`config.mk`:
```
export PLATFORM = ihp-sg13g2
export DESIGN_NAME = seg_display_ctrl
export DESIGN_NICKNAME = d
export VERILOG_FILES = /design/src/rtl/seg_disp_pkg.sv /design/src/rtl/bcd_seq_conv.sv /design/src/rtl/seg_display_ctrl.sv
export SDC_FILE = /design/constraint.sdc
export NUM_CORES = 1
export LEC_CHECK = 0
export BUFFER_PORTS_ARGS = -buffer_cell sg13g2_buf_4
export CORE_MARGIN = 25
export CORE_UTILIZATION = 57
export CTS_BUF_LIST = sg13g2_buf_16
export CTS_CLUSTER_SIZE = 6
export DETAILED_ROUTE_END_ITERATION = 8
export MAX_ROUTING_LAYER = Metal4
export PLACE_DENSITY = 0.83
export SETUP_SLACK_MARGIN = 0.4
export SLEW_MARGIN = 10
export SYNTH_ARGS = -nofsm -noshare
export SYNTH_HDL_FRONTEND = slang
export SYNTH_SLANG_ARGS = --single-unit
```
`constraint.sdc`:
```
create_clock -name clk -period 1.75 [get_ports clk]
set_input_delay 0.35 -clock clk [delete_from_list [all_inputs] [get_ports clk]]
set_output_delay 0.35 -clock clk [all_outputs]
set_load 0.05 [all_outputs]
```
`src/rtl/seg_disp_pkg.sv`:
```
// Shared constants, converter states and segment helpers for seg_display_ctrl.
// No ports; imported by bcd_seq_conv and seg_display_ctrl.
package seg_disp_pkg;

    localparam logic [2:0] OP_LED = 3'b000;
    localparam logic [2:0] OP_CYC = 3'b001;
    localparam logic [2:0] OP_UNC = 3'b011;
    localparam logic [2:0] OP_CND = 3'b111;
    localparam logic [2:0] OP_BUB = 3'b100;
    localparam logic [2:0] OP_RAM = 3'b010;

    localparam logic [31:0] BCD_MAX = 32'd99_999_999;
    localparam logic [31:0] BCD_SAT = 32'h9999_9999;

    localparam logic [7:0] SEG_BLANK = 8'b1111_1111;

    typedef enum logic [1:0] {
        IDLE,
        LOAD,
        SHIFT,
        COMMIT
    } conv_state_e;

    // Active-low pattern, DP (bit 7) always off.
    function automatic logic [7:0] seg_pattern(input logic [3:0] nib);
        logic [7:0] p;
        unique case (nib)
            4'h0: p = 8'b1100_0000;
            4'h1: p = 8'b1111_1001;
            4'h2: p = 8'b1010_0100;
            4'h3: p = 8'b1011_0000;
            4'h4: p = 8'b1001_1001;
            4'h5: p = 8'b1001_0010;
            4'h6: p = 8'b1000_0010;
            4'h7: p = 8'b1111_1000;
            4'h8: p = 8'b1000_0000;
            4'h9: p = 8'b1001_0000;
            4'hA: p = 8'b1000_1000;
            4'hB: p = 8'b1000_0011;
            4'hC: p = 8'b1100_0110;
            4'hD: p = 8'b1010_0001;
            4'hE: p = 8'b1000_0110;
            default: p = 8'b1000_1110;
        endcase
        return p;
    endfunction

    // Double-dabble correction: +3 on every nibble >= 5.
    function automatic logic [31:0] bcd_adjust(input logic [31:0] bcd);
        logic [31:0] r;
        logic [3:0]  nib;
        r = bcd;
        for (int i = 0; i < 8; i++) begin
            nib = bcd[4*i +: 4];
            if (nib >= 4'd5) begin
                nib = nib + 4'd3;
            end
            r[4*i +: 4] = nib;
        end
        return r;
    endfunction

    // Index of the most-significant nonzero nibble; 0 when all zero.
    function automatic logic [2:0] msd_index(input logic [31:0] v);
        logic [2:0] idx;
        idx = 3'd0;
        for (int i = 0; i < 8; i++) begin
            if (v[4*i +: 4] != 4'h0) begin
                idx = 3'(i);
            end
        end
        return idx;
    endfunction

endpackage

```
`src/rtl/bcd_seq_conv.sv`:
```
// Sequential 32-bit binary to 8-digit BCD converter (double dabble), saturating.
// Ports: clk, rst, start_i, value_i[31:0] -> busy_o, done_o, result_o[31:0].
module bcd_seq_conv
    import seg_disp_pkg::*;
(
    input  logic        clk,
    input  logic        rst,
    input  logic        start_i,
    input  logic [31:0] value_i,
    output logic        busy_o,
    output logic        done_o,
    output logic [31:0] result_o
);

    conv_state_e state_q, state_d;
    logic [31:0] bin_q;
    logic [31:0] bcd_q;
    logic [4:0]  cnt_q;
    logic        sat_q;
    logic [31:0] adj;

    assign adj = bcd_adjust(bcd_q);

    always_comb begin
        state_d = state_q;
        unique case (state_q)
            IDLE:    if (start_i) state_d = LOAD;
            LOAD:    state_d = SHIFT;
            SHIFT:   if (cnt_q == 5'd0) state_d = COMMIT;
            COMMIT:  state_d = IDLE;
            default: state_d = IDLE;
        endcase
    end

    always_ff @(posedge clk) begin
        if (rst) begin
            state_q <= IDLE;
            bin_q   <= '0;
            bcd_q   <= '0;
            cnt_q   <= '0;
            sat_q   <= 1'b0;
        end else begin
            state_q <= state_d;
            unique case (state_q)
                IDLE: begin
                    if (start_i) begin
                        bin_q <= value_i;
                    end
                end
                LOAD: begin
                    bcd_q <= '0;
                    cnt_q <= 5'd31;
                    sat_q <= (bin_q > BCD_MAX);
                end
                SHIFT: begin
                    bcd_q <= {adj[30:0], bin_q[31]};
                    bin_q <= {bin_q[30:0], 1'b0};
                    cnt_q <= cnt_q - 5'd1;
                end
                default: ;
            endcase
        end
    end

    assign busy_o   = (state_q != IDLE);
    assign done_o   = (state_q == COMMIT);
    assign result_o = sat_q ? BCD_SAT : bcd_q;

endmodule

```
`src/rtl/seg_display_ctrl.sv`:
```
// 8-digit seven-segment controller: frame snapshot, BCD conversion, scan/decode.
// Ports: clk, rst, led_cpu_enable, display_op[2:0], six 32-bit sources -> SEG, AN, busy.
// Option: define LEADING_ZERO_BLANK_EN to blank digits above the leading nonzero one.
module seg_display_ctrl
    import seg_disp_pkg::*;
#(
    parameter int unsigned SCAN_DIV = 100_000
) (
    input  logic        clk,
    input  logic        rst,
    input  logic        led_cpu_enable,
    input  logic [2:0]  display_op,
    input  logic [31:0] led_data_in,
    input  logic [31:0] total_cycles,
    input  logic [31:0] uncondi_branch_num,
    input  logic [31:0] condi_branch_num,
    input  logic [31:0] bubble_num,
    input  logic [31:0] ram_display_data_out,
    output logic [7:0]  SEG,
    output logic [7:0]  AN,
    output logic        busy
);

    localparam int unsigned PW = $clog2(SCAN_DIV);
    localparam logic [PW-1:0] PRESC_MAX = PW'(SCAN_DIV - 1);

    logic [PW-1:0] presc_q, presc_d;
    logic [2:0]    digit_q, digit_d;
    logic [31:0]   disp_q, disp_d;
    logic [7:0]    seg_q, seg_d;
    logic [7:0]    an_q, an_d;

    logic          wrap;
    logic          frame_end;
    logic          snap;
    logic [31:0]   src_val;
    logic          src_dec;
    logic          src_wr;
    logic          conv_busy;
    logic          conv_done;
    logic [31:0]   conv_res;
    logic [3:0]    nib;

    assign wrap      = (presc_q == PRESC_MAX);
    assign frame_end = wrap && (digit_q == 3'd7);
    // A frame end during a conversion is dropped, not queued.
    assign snap      = frame_end && !conv_busy;

    always_comb begin
        src_val = '0;
        src_dec = 1'b0;
        src_wr  = 1'b0;
        unique case (display_op)
            OP_LED: begin
                src_val = led_data_in;
                src_wr  = led_cpu_enable;
            end
            OP_CYC: begin
                src_val = total_cycles;
                src_dec = 1'b1;
            end
            OP_UNC: begin
                src_val = uncondi_branch_num;
                src_dec = 1'b1;
            end
            OP_CND: begin
                src_val = condi_branch_num;
                src_dec = 1'b1;
            end
            OP_BUB: begin
                src_val = bubble_num;
                src_dec = 1'b1;
            end
            OP_RAM: begin
                src_val = ram_display_data_out;
                src_wr  = 1'b1;
            end
            default: begin
                src_val = '0;
                src_wr  = 1'b1;
            end
        endcase
    end

    bcd_seq_conv u_conv (
        .clk      (clk),
        .rst      (rst),
        .start_i  (snap && src_dec),
        .value_i  (src_val),
        .busy_o   (conv_busy),
        .done_o   (conv_done),
        .result_o (conv_res)
    );

    always_comb begin
        presc_d = wrap ? '0 : presc_q + 1'b1;
        digit_d = wrap ? digit_q + 3'd1 : digit_q;

        disp_d = disp_q;
        if (conv_done) begin
            disp_d = conv_res;
        end else if (snap && src_wr) begin
            disp_d = src_val;
        end

        nib   = disp_q[{digit_q, 2'b00} +: 4];
        seg_d = seg_pattern(nib);
`ifdef LEADING_ZERO_BLANK_EN
        if (digit_q > msd_index(disp_q)) begin
            seg_d = SEG_BLANK;
        end
`endif
        an_d = ~(8'b0000_0001 << digit_q);
    end

    always_ff @(posedge clk) begin
        if (rst) begin
            presc_q <= '0;
            digit_q <= '0;
            disp_q  <= '0;
            seg_q   <= 8'b1100_0000;
            an_q    <= 8'b1111_1110;
        end else begin
            presc_q <= presc_d;
            digit_q <= digit_d;
            disp_q  <= disp_d;
            seg_q   <= seg_d;
            an_q    <= an_d;
        end
    end

    assign SEG  = seg_q;
    assign AN   = an_q;
    assign busy = conv_busy;

endmodule

```
After elaboration in Yosys (flattened, before gate mapping)
Memories as Yosys holds them, arrays and structs flattened. A register that Yosys moved wholly into a read port is not among the register bits.
Index checks and enable logic that the tools add are counted.
Word-level totals
  memories kept: 1
  register bits after elaboration: 140
  input port bits: 198
  output and inout port bits: 17
  bits in read-only memories: 112
  word-level logic and storage cells: 83
Cells by class
  reduce and logical (&&, ||, !) cells: 16
  shifts and indexed selects: 2
  muxes and demuxes: 21
  eq/ne operators: 12
  add/sub/neg operators: 11
  order comparisons: 9
  bitwise gates (word level): 1
Memories
  (no name shown): depth 16, width 7, rd ports 1, clocked after Yosys merged registers in 1, wr ports 0, RTL line seg_disp_pkg.sv:27  | unique case (nib)
Operator list (number)
  $pmux 32 s6: 1
  $mux 32: 4
  $pmux 32 s2: 2
  $ge 4x3->1 const B: 8
  $gt 32x27->1 const B: 1
  $shiftx 32x6->4: 1
  $add 4x2->4 const B: 7
  $mux 4: 7
  $add 17x1->17 const B: 1
  $eq 17x17->1 const B: 1
  $pmux 5 s2: 1
  $eq 3x3->1 const B: 3
  $not 8->8: 1
  $pmux 2 s4: 1
  $reduce_bool 2->1: 4
  $shl 1x3->8 const A: 1
  $eq 3x2->1 const B: 2
  $logic_not 5->1: 1
  $sub 5x1->5 const B: 1
  $eq 2x2->1 const B: 2
  $logic_and 1x1->1: 4
  $mux 2: 2
  $ne 2x1->1 const B: 2
  $reduce_and 2->1: 2
  other kinds (12): 12

Longest topological paths before layout
Gate-level depths: netlist of the first run.
  depth after elaboration: 6
  mapped depth: 11
  depth with buffers taken out: 6

Modules after synthesis
Synthesis of the first run repeated with hierarchy kept, for this count alone.
Unflattened totals
  cells, all modules: 1119
  area total of the unflattened synthesis: 17586.5 sq um
Modules (own cells, without submodules)
  seg_display_ctrl: times used 1, cells an instance 585, sequential area each 3282.2 sq um, area an instance 9388.0 sq um
  bcd_seq_conv: times used 1, cells an instance 534, sequential area each 3527.2 sq um, area an instance 8198.5 sq um

Least setup slack after synthesis of the first run
No wires, ideal clock.
  path type: input to register
  start point: input port display_op[0]
  end point: register disp_q[22]
  data required time: 1.622 ns
  stages: 10
  data arrival time: 1.346 ns
  setup time: 0.128 ns
  path slack: 0.277 ns
  cell sequence: buf_8 -> and2_1 -> buf_2 -> nand2_1 -> a21oi_2 -> and4_1 -> buf_8 -> buf_16 -> mux2_1 -> o21ai_1
Between the ends
  word-level cells in the longest chain between the ends: 5
  elaborated cells on any way between the ends: 13
  those cells by class: 5 x eq/ne; 4 x mux; 4 x reduce/logical
RTL lines
  start: declaration: RTL line seg_display_ctrl.sv:12  | input logic [2:0] display_op,
  $eq 3x3->1, or another cell as far along: RTL line seg_display_ctrl.sv:53  | unique case (display_op)
  $reduce_or 4->1 (no line)
  $pmux 1 s2: RTL line seg_display_ctrl.sv:53
  $logic_and 1x1->1: RTL line seg_display_ctrl.sv:102  | end else if (snap && src_wr) begin
  $reduce_bool 2->1 (no line)
  end signal: assignment: RTL line seg_display_ctrl.sv:126  | disp_q <= disp_d;
  end: declaration: RTL line seg_display_ctrl.sv:29  | logic [31:0] disp_q, disp_d;
Parallel ways exist; a longest one is shown, timed or not. The select of a mux whose other input is x is not followed.
A chain may end at the register's enable or synchronous reset.

Worst setup path in the final report of the first run
  start point: register digit_q[1]
  end point: register u_conv.bin_q[15]
Between the ends
  word-level cells in the longest chain between the ends: 6
RTL lines
  start: declaration: RTL line seg_display_ctrl.sv:28  | logic [2:0] digit_q, digit_d;
  start signal: assignment: RTL line seg_display_ctrl.sv:125  | digit_q <= digit_d;
  $eq 3x3->1: RTL line seg_display_ctrl.sv:45  | assign frame_end = wrap && (digit_q == 3'd7);
  $logic_and 1x1->1: RTL line seg_display_ctrl.sv:45
  $logic_and 1x1->1: RTL line seg_display_ctrl.sv:47  | assign snap = frame_end && !conv_busy;
  $logic_and 1x1->1: RTL line seg_display_ctrl.sv:88  | .start_i (snap && src_dec),
  $ne 2x1->1 (no line)
  $reduce_and 2->1 (no line)
  end signal: assignment: RTL line bcd_seq_conv.sv:47  | bin_q <= value_i;
  end signal: assignment: RTL line bcd_seq_conv.sv:57  | bin_q <= {bin_q[30:0], 1'b0};
  end: declaration: RTL line bcd_seq_conv.sv:16  | logic [31:0] bin_q;
Every way passes these cells.

==> metrics.yaml, run 1 <==
ir_worst_vdd_mv: 18.94
die_h_um: 224.1
slowest_stage: "nor4_2"
n_fill_cell: 960
wl_metal3_mm: 21.91
fin_nets: 1815
drive_gt1_frac: 0.2485
period_needed_ns: 1.682
htree_levels: 5
via_per_inst: 7.058
die-area_sq_um: 50230
stdcell_count: 1626
grt_usage: 0.1917
metal4_length_mm: 7.566
fp.coreArea_sq_um: 29470
grt_overflow_total: 0
grt_start_max_net_pins: 17
slew_viol_final: 0
violations: "fanout limit"
rows: 45
wl_mm: 59.04
cts_tree: "built"
seqCellArea_sq_um: 6835
ys_types: 36
hold_buffers: 0
worstSetupEndpointType: "register"
dpl.hpwl_mm: 39.39
cts-root-buf: "buf_16"
cp.arrival_ns: 1.82
leakage_nw: 555.4
synth_area_sq_um: 17280
initial_core_util: 0.5863
grt_pass1_wl_mm: 79.68
place_congestion: 0.6473
cts_num_sinks: 139
drv_fanout: 1
ys_warn_count: 2
crit_buf_inv: 4
worst-path-max-fanout: 7
grt_pass1_vias: 10306
pin_count: 215
wirelength_metal2_mm: 29.56
fmax_mhz: 594.4
syn_inst: 1140
synthFlopType: "dfrbpq_1"
syn_to_final_growth_pct: 43.41
clock_latency_ns: 0.29
vias: 11476
die_w_um: 224.1
slowest_delay_ns: 0.22
slew_headroom: 0.8748
path_cells: "nand3_1 -> nor4_2 -> nand4_1 -> buf_2 -> a21oi_2 -> buf_8 -> buf_8 -> buf_16 -> o21ai_1 -> o21ai_1"
clk_path_buf_depth: 3
final_hold_viol_count: 0
tap_cells: 0
antenna_found_initial: 0
ys_ff_latch: 139
start_kind: "register"
outcome: "complete, but fails checks"
place_inst: 1518
avgSynthCellArea_sq_um: 15.16
diodes: 0
rsz0062_at_grt: "yes"
critPathKind: "register to register"
required_ns: 1.89
drt_first_pass_iters: 5
worst_pin_slew_ns: 0.3138
wl_per_cell_um: 36.31
cts_buffers: 49
setup_viol_count_final: 0
period_share: 0.9614
seq_area_frac_synth: 0.3941
finalClockSkew_ns: 0.01199
drt_first_iter_violations: 1371
whs_ns: 0.2357
hp-class: "input port to register"
ant_nets: 0
worst_path_dominant_cell_family: "simple AND/OR/NAND/NOR gates"
maxCapViolations: 0
multi_input_area_sq_um: 9067
numPortBuffers: 213
power_density_nw_per_um2: 424.5
path_clk_slew_ns: 0.02
drc: 0
[final timing paths]
path | startpoint | end | slack, ns | cells after the start
setup / recovery | digit_q[1] | u_conv.bin_q[15] | 0.07 | 10
hold / removal | rst | SEG[4] | 0.24 | 2
setup reg to reg | digit_q[1] | u_conv.bin_q[15] | 0.07 | 10
hold reg to reg | presc_q[0] | presc_q[0] | 0.28 | 1
[cell usage after synthesis, types with 6 or more instances]
master / count / area, sq um
nor2_1: 131 / 950.7
a22oi_1: 69 / 748.6
dfrbpq_1: 139 / 6809
inv_1: 28 / 152.4
and2_1: 23 / 208.7
nor2b_1: 16 / 145.2
or3_1: 8 / 101.6
a21oi_1: 95 / 861.8
nor3_1: 21 / 190.5
nand2b_1: 6 / 54.43
buf_2: 22 / 199.6
a21o_1: 21 / 266.7
nand3b_1: 9 / 114.3
a221oi_1: 43 / 624.2
or2_1: 20 / 181.4
xnor2_1: 18 / 261.3
nand3_1: 47 / 426.4
buf_8: 17 / 401.0
xor2_1: 11 / 159.7
nand4_1: 9 / 97.98
mux4_1: 17 / 647.7
o21ai_1: 142 / 1288
buf_4: 9 / 130.6
buf_1: 78 / 566.1
nand2_1: 76 / 551.6
mux2_1: 39 / 707.6
[final cells by class]
cell class,count,share of cell area
tie,140,0.04100
clock buffer,49,0.08968
sequential,139,0.2758
multi-input combinational,842,0.3658
inverter,29,0.006589
timing repair buffer,416,0.2187
clock inverter,11,0.002416
[through the flow]
| stage | TNS [ns] | setup slack, ns | power [mW] | cell area (sq um) | utilization |
|---|---|---|---|---|---|
| after detailed placement | -0.04483 | -0.02968 | 4.963 | 21200 | 0.7192 |
| after CTS | 0 | 0.2413 | 10.43 | 24210 | 0.8214 |
| after floorplan | 0 | 0.3202 | 4.617 | 18340 | - |
| final | 0 | 0.06762 | 10.52 | 24780 | 0.8409 |
| after global routing | 0 | 0.009177 | 10.70 | 24780 | 0.8409 |
| after global placement | -0.01007 | -0.01007 | 4.956 | 21200 | 0.7192 |
[power breakdown]
| part | switching [mW] | total [mW] | internal [mW] |
|---|---|---|---|
| Combinational | 0.337 | 0.695 | 0.359 |
| Sequential | 0.00422 | 4.30 | 4.29 |
| Clock | 1.46 | 5.53 | 4.07 |
| Total | 1.80 | 10.5 | 8.72 |
[cells in the final DEF (no fill, tap or decap), types with 2 or more instances in the layout]
master	count
and4_1	2
xor2_1	11
nand2b_1	6
nand2_1	66
nor4_2	2
buf_4	219
nor2_2	3
inv_2	3
a21oi_2	29
o21ai_1	142
a22oi_1	69
or3_1	8
nor2_1	129
a21o_1	20
dfrbpq_2	14
mux4_1	17
and4_2	2
nand2_2	10
nor2b_1	16
dfrbpq_1	125
tiehi	140
buf_2	34
xnor2_1	18
and3_1	3
nand3b_1	9
a21oi_1	71
or2_1	20
nor4_1	4
buf_16	58
nor3_1	21
inv_1	37
a221oi_1	43
and2_1	22
nand3_1	47
buf_1	129
mux2_1	38
nand4_1	9
buf_8	25
[flip-flops by register name, summed over array words and instances, names as in the netlist]
name and count:
digit_q 3, u_conv.state_q 2, u_conv.bin_q 32, u_conv.cnt_q 5, disp_q 32, u_conv.bcd_q 32, u_conv.sat_q 1, SEG 7
AN 8, presc_q 17
[cells by family (layout without fill, tap and decap cells)]
family / after synthesis / count (layout) / synth area share
compound gates: 375 / 375 / 0.2235
xor+xnor: 29 / 29 / 0.02436
other cells: 1 / 140 / 0.0004200
flops: 139 / 139 / 0.3941
mux: 56 / 56 / 0.07844
simple gates: 382 / 382 / 0.1870
buf+inv: 158 / 505 / 0.09219
[timing repair]
action                     in CTS  in global routing
resized for setup              88                 57
setup endpoints to repair      95                 99
pin swaps                      41                 20
setup buffers                  31                 17
[metal layers]
metal,up-vias,part of all wire,global-route usage
Metal2,5409,0.50,0.3803
Metal5,-,0,-
Metal4,0,0.13,0.01228
Metal3,1027,0.37,0.1845
Metal1,5040,-,-
(Power assumes the default switching activity.)
==> run 2, diff against run 1 <==
--- a/config.mk
+++ b/config.mk
@@ -5,14 +5,15 @@
 export SDC_FILE = /design/constraint.sdc
 export NUM_CORES = 1
 export LEC_CHECK = 0
+export ABC_AREA = 1
 export BUFFER_PORTS_ARGS = -buffer_cell sg13g2_buf_4
 export CORE_MARGIN = 25
-export CORE_UTILIZATION = 57
+export CORE_UTILIZATION = 55
 export CTS_BUF_LIST = sg13g2_buf_16
 export CTS_CLUSTER_SIZE = 6
 export DETAILED_ROUTE_END_ITERATION = 8
 export MAX_ROUTING_LAYER = Metal4
-export PLACE_DENSITY = 0.83
+export PLACE_DENSITY = 0.82
 export SETUP_SLACK_MARGIN = 0.4
 export SLEW_MARGIN = 10
 export SYNTH_ARGS = -nofsm -noshare
==> run 2 against run 1 <==
The flow finishes with violations (fanout limit, setup timing). First-iteration DRC count grew 37%. Critical path type unchanged. Flip-flop and latch count is the same. Clock power grew 3%. Die area shrank 9.3%. Critical endpoint is now SEG[1]. Largest cell class unchanged.
==> metrics.yaml, run 2 <==
initial_core_util: 0.5688  # -0.01757
yosysMostFrequentCell: "nand2_1"
ys_warn_count: 2  # unchanged
seqCellArea_sq_um: 6826  # -0.13%
cts_tree: "built"
syn_to_final_growth_pct: 59.47
seq_area_frac_synth: 0.4636  # +0.06953
grt_pass1_vias: 9981  # -3.2%
drv_fanout: 1  # unchanged
start_kind: "register"
worst_path_dominant_cell_family: "simple AND/OR/NAND/NOR gates"
min_from: "u_conv.bin_q[6]"
ys_ff_latch: 139  # unchanged
ir_worst_vdd_mv: 9.820  # -48%
drive_gt1_frac: 0.2908  # +0.04232
setup_slack_ns: -0.03365  # -0.1013 ns
synth_top_cell_area_share: 0.4636  # +0.06953
slowest_stage: "nand3_1"
outcome: "complete, but fails checks"
vias: 11712  # +2.1%
setup_viol_count_final: 3  # +3
yosysTopAreaCell: "dfrbpq_1"
reg2reg_depth: 11  # +1
wl_mm: 62.99  # +6.7%
multi_input_area_sq_um: 7189  # -21%
rows: 42  # -6.7%
worstSetupEndpointType: "register"
fin_nets: 1795  # -1.1%
avgSynthCellArea_sq_um: 13.74  # -9.3%
slowest_delay_ns: 0.34  # +0.12 ns
clk_path_buf_depth: 3  # unchanged
leakage_nw: 429.1  # -23%
wl_per_cell_um: 39.22  # +8.0%
slew_viol_final: 0  # unchanged
crit_buf_inv: 3  # -1
drt_first_pass_iters: 5  # unchanged
grt_pass1_wl_mm: 76.01  # -4.6%
min_to: "u_conv.bin_q[6]"
syn_inst: 1069  # -6.2%
pin_count: 215  # unchanged
drc: 0  # unchanged
place_area_sq_um: 19260  # -9.1%
hold_buffers: 0  # unchanged
period_needed_ns: 1.784  # +0.1013 ns
place_congestion: 0.7581  # +17%
grt_usage: 0.2059  # +0.01418
grt_overflow_total: 0  # unchanged
whs_ns: 0.3248  # +0.08916 ns
die_h_um: 213.4  # -4.8%
rr_endpoint: "SEG[1]"
p_total_mw: 10.63  # +1.1%
synth_area_sq_um: 14690  # -15%
finalClockSkew_ns: 0.03187  # +0.01988 ns
worst-path-max-fanout: 6  # -1
die_w_um: 213.4  # -4.8%
violations: "fanout limit, setup timing"
die-area_sq_um: 45560  # -9.3%
final_hold_viol_count: 0  # unchanged
cts-root-buf: "buf_16"
grt_start_max_net_pins: 17  # unchanged
htree_levels: 5  # unchanged
antenna_found_initial: 0  # unchanged
dpl.hpwl_mm: 33.73  # -14%
worst_pin_slew_ns: 0.3010  # -0.01279 ns
hp-class: "register to register"
cts_num_sinks: 139  # unchanged
final_cell_mix: "buf_4 (216), tiehi (140), buf_1 (139)"
period_share: 1.019  # +0.05787
reg2reg_from: "digit_q[0]"
n_fill_cell: 638  # -34%
whs_path_depth: 2  # unchanged
tap_cells: 0  # unchanged
path_cells: "inv_1 -> nor2_2 -> buf_8 -> a22oi_1 -> nand3_1 -> nand2_2 -> nand2_2 -> buf_2 -> nor2_1 -> o21ai_1 -> a21oi_1"
via_per_inst: 7.293  # +3.3%
synth_area_leaders: "dfrbpq_1 (46%), a22oi_1 (9.9%), a21oi_1 (9.3%)"
path_clk_slew_ns: 0.02  # about the same
diodes: 0  # unchanged
fp.coreArea_sq_um: 25830  # -12%
cts_buffers: 49  # unchanged
maxCapViolations: 0  # unchanged
synth_common_cells: "nand2_1 (163), a21oi_1 (150), dfrbpq_1 (139)"
ys_types: 28  # -22%
critPathKind: "register to register"
reg_top3: "disp_q: 32 flops, u_conv.bcd_q: 32 flops, u_conv.bin_q: 32 flops"
required_ns: 1.92  # +0.03 ns
cp.arrival_ns: 1.95  # +0.13 ns
numPortBuffers: 213  # unchanged
design_area_sq_um: 23430  # -5.5%
layout_commonest_cell: "buf_4"
rsz0062_at_grt: "yes"
drt_first_iter_violations: 1875  # +37%
clock_latency_ns: 0.31  # +0.02 ns
fmax_mhz: 560.6  # -5.7%
ant_nets: 0  # unchanged
r2r_setup_slack_ns: -0.03  # -0.10 ns
synthFlopType: "dfrbpq_1"
slew_headroom: 0.8799  # +0.005102
power_density_nw_per_um2: 453.7  # +6.9%
cp_common_cell: "nand2_2"
## run 2: changes by cell type after synthesis, moves of 40 or more
cell | previous run | this run
nand2_1 | 76 | 163
inv_1 | 28 | 100
o21ai_1 | 142 | 71
a22oi_1 | 69 | 134
a21oi_1 | 95 | 150
a221oi_1 | 43 | 2
nor2_1 | 131 | 91
## run 2: power by group
group          switching [mW]  internal (mW)
combinational           0.355          0.303
sequential            0.00246           4.29
clock                    1.61           4.07
total                    1.97           8.66
## run 2: cells by family (layout without fill, tap and decap cells)
kind of cell | Yosys count | after routing | share of synthesized area
AND/OR/NAND/NOR | 386 | 386 | 0.2116
AO/OA/AOI/OAI | 366 | 366 | 0.2452
buffers and inverters | 177 | 575 | 0.07906
flip-flops | 139 | 139 | 0.4636
other | 1 | 140 | 0.0004941
## run 2: routing by layer
metal   wire (um)  up-vias  part of all wire  global-route usage
Metal3      23470     1495              0.37              0.2057
Metal5          0        -                 0                   -
Metal4      11820        0              0.19             0.02755
Metal1          -     4751                 -                   -
Metal2      27710     5466              0.44              0.3844
## run 2: layout make-up
cell class / count / area share
Clock inverter: 11 / 0.002555
Sequential cell: 139 / 0.2913
Timing Repair Buffer: 414 / 0.2347
Clock buffer: 49 / 0.09486
Multi-Input combinational cell: 752 / 0.3068
Inverter: 101 / 0.02641
Tie cell: 140 / 0.04336
## run 2: worst max-delay path by stage
| stage | startpoint | to | depth (start not counted) |
|---|---|---|---|
| after floorplan | display_op[0] | disp_q[10] | 12 |
| final | digit_q[0] | SEG[1] | 11 |
| after detailed placement | presc_q[0] | u_conv.bin_q[4] | 11 |
| after global routing | digit_q[0] | SEG[1] | 11 |
| after CTS | presc_q[14] | u_conv.bin_q[22] | 13 |
| after global placement | presc_q[9] | u_conv.bin_q[8] | 11 |
## run 2: tightest hold or removal path, delay by kind of cell, from the launching register on
family	cells	cell delay, ns
AO/OA/AOI/OAI	1	0.06
buffers and inverters	1	0.06
flip-flops	1	0.16
## run 2: metrics by stage
step                setup WS [ns]  utilization  setup TNS [ns]  std cells
floorplan                  0.4026            -               0       1208
global placement          0.05027       0.7456               0       1481
detailed placement      -0.003232       0.7456       -0.003232       1481
CTS                        0.2279       0.8718               0       1577
global route             -0.08671       0.9070         -0.3945       1606
finish                   -0.03365       0.9070        -0.05693       1606
## run 2: timing repair
| item | CTS | global route |
|---|---|---|
| setup buffers | 36 | 29 |
| gates resized for setup | 116 | 123 |
| hold endpoints to repair | 0 | 0 |
| endpoints found under the setup margin | 98 | 118 |
| pin swaps | 24 | 34 |
==> run 3, diff against run 2 <==
==> constraint.sdc (replaced) <==
create_clock -name clk -period 1.75 [get_ports clk]
set_input_delay 0.2625 -clock clk [delete_from_list [all_inputs] [get_ports clk]]
set_output_delay 0.2625 -clock clk [all_outputs]
set_load 0.05 [all_outputs]
==> run 3 against run 2 <==
The run ends with fanout limit unresolved. Via count down 0.19%. Total power down 0.92%. Clock skew down 0.019 ns. Highest routed layer unchanged. Non-clock buffer count up 18. Count of clock-buffer cells in the layout unchanged. Critical endpoint is now presc_q[6]. Combinational power down 3%.
==> metrics.yaml, run 3 (synthesis gave the netlist of run 2 again) <==
outcome: "complete, but fails checks"
violations: "fanout limit"
antenna_found_initial: 0  # unchanged
hp-class: "input port to register"
slew_headroom: 0.8697  # -0.01022
power_density_nw_per_um2: 440.7  # -2.9%
grt_pass1_wl_mm: 71.86  # -5.5%
grt_usage: 0.1922  # -0.01361
setup_slack_ns: 0.01871  # +0.05236 ns
rows: 42  # unchanged
worst-path-max-fanout: 2  # -4
final_util: 0.9252  # +0.01819
worstSetupEndpointType: "register"
dpl.hpwl_mm: 33.32  # -1.2%
n_fill_cell: 561  # -12%
p_clk_frac: 0.532  # -0.002
rsz0062_at_grt: "yes"
finalClockSkew_ns: 0.01276  # -0.01911 ns
drc: 0  # unchanged
drt_first_iter_violations: 1938  # +3.4%
fmax_mhz: 577.6  # +3.0%
cts_buffers: 49  # unchanged
worst_pin_slew_ns: 0.3266  # +0.02562 ns
combPwrFrac: 0.061  # about the same
cp.arrival_ns: 1.88  # -0.07 ns
die_w_um: 213.4  # unchanged
vias: 11690  # -0.19%
p_int_mw: 8.659  # about the same
drt_first_pass_iters: 7  # +2
clk_path_buf_depth: 3  # unchanged
ant_nets: 0  # unchanged
path_clk_slew_ns: 0.02  # about the same
fin_nets: 1813  # +1.0%
clock_latency_ns: 0.29  # -0.02 ns
final_hold_viol_count: 0  # unchanged
layout_commonest_cell: "buf_4"
via_per_inst: 7.198  # -1.3%
die-area_sq_um: 45560  # unchanged
fp.coreArea_sq_um: 25830  # unchanged
pwr-share-seq: 0.407  # +0.003
grt_pass1_vias: 9770  # -2.1%
maxCapViolations: 0  # unchanged
drive_gt1_frac: 0.3067  # +0.01587
grt_start_max_net_pins: 17  # unchanged
cts_num_sinks: 139  # unchanged
required_ns: 1.90  # -0.02 ns
reg2reg_depth: 18  # +7
leakage_nw: 423.0  # -1.4%
diodes: 0  # unchanged
critPathKind: "register to register"
pin_count: 215  # unchanged
whs_path_depth: 2  # unchanged
grt_overflow_total: 0  # unchanged
reg_top3: "disp_q: 32 flops, u_conv.bcd_q: 32 flops, u_conv.bin_q: 32 flops"
period_needed_ns: 1.731  # -0.05236 ns
period_share: 0.9893  # -0.02992
final_cell_mix: "buf_4 (215), tiehi (140), buf_1 (140)"
hold_buffers: 0  # unchanged
syn_to_final_growth_pct: 62.67
wl_per_cell_um: 37.71  # -3.9%
start_kind: "register"
drv_fanout: 1  # unchanged
numPortBuffers: 213  # unchanged
setup_tns_ns: 0  # +0.05693 ns
switching_share: 0.1780  # -0.007092
post-place-ws_ns: 0.06846  # +0.07169 ns
cts-root-buf: "buf_16"
place_congestion: 0.7627  # +0.61%
setup_viol_count_final: 0  # -3
htree_levels: 5  # unchanged
p_switching_mw: 1.875  # -4.7%
ir_worst_vdd_mv: 9.861  # +0.42%
slew_viol_final: 0  # unchanged
p_total_mw: 10.53  # -0.92%
initial_core_util: 0.5688  # unchanged
whs_ns: 0.1673  # -0.1575 ns
tap_cells: 0  # unchanged
cts_tree: "built"
wl_mm: 61.23  # -2.8%
r2r_setup_slack_ns: 0.02  # +0.05 ns
die_h_um: 213.4  # unchanged
-- run 3: cell types whose count changed in the layout (fill, tap and decap cells not counted), sizes merged --
cell  delta
buf     +18
-- run 3: final timing paths --
check,startpoint,to
max,presc_q[3],presc_q[6]
min,rst,u_conv.bcd_q[4]
max reg2reg,presc_q[3],presc_q[6]
min reg2reg,u_conv.bcd_q[22],u_conv.bcd_q[22]
-- run 3: metal layers --
layer / up-vias / wire [um] / GRT usage
Metal1: 4787 / - / -
Metal3: 1504 / 22440 / 0.1935
Metal5: - / 0 / -
Metal4: 0 / 11370 / 0.01102
Metal2: 5399 / 27420 / 0.3719
-- run 3: repair_timing --
item | CTS | global route
setup buffers | 47 | 41
endpoints found under the setup margin | 93 | 103
pin swaps | 19 | 35
gates resized for setup | 160 | 117
-- run 3: area by class of cell --
cell class              count  area (sq um)  area share
repair buffers            432          5910      0.2472
multi-input cells         752          7245      0.3031
clock inverters            11         59.88    0.002505
tie cells                 140          1016     0.04251
flip-flops and latches    139          6826      0.2856
inverters                 101         622.3     0.02604
clock buffers              49          2223     0.09299
-- run 3: through the flow --
| stage | cell area (sq um) | std cells |
|---|---|---|
| after global routing | 23900 | 1624 |
| after floorplan | 15710 | 1208 |
| after CTS | 22770 | 1583 |
| after global placement | 19210 | 1475 |
| after detailed placement | 19210 | 1476 |
| final | 23900 | 1624 |
-- run 3: power groups by stage --
stage	Combinational [mW]	Sequential [mW]	Clock [mW]
global route	0.670	4.29	5.73
detailed placement	0.547	4.32	0
floorplan	0.209	4.32	0
global placement	0.540	4.32	0
CTS	0.565	4.29	5.48
finish	0.638	4.29	5.60
-- run 3: worst max-delay path, cell delays in order, from the launching register on --
cell	delay [ns]
dfrbpq_1	0.20
inv_2	0.05
nor3_2	0.12
nand2_2	0.08
buf_1	0.08
buf_1	0.07
buf_1	0.09
buf_1	0.08
buf_1	0.07
buf_1	0.07
buf_1	0.07
buf_1	0.07
buf_1	0.07
buf_1	0.08
buf_1	0.08
buf_1	0.08
nor2_2	0.08
nor2_1	0.06
nor3_2	0.10
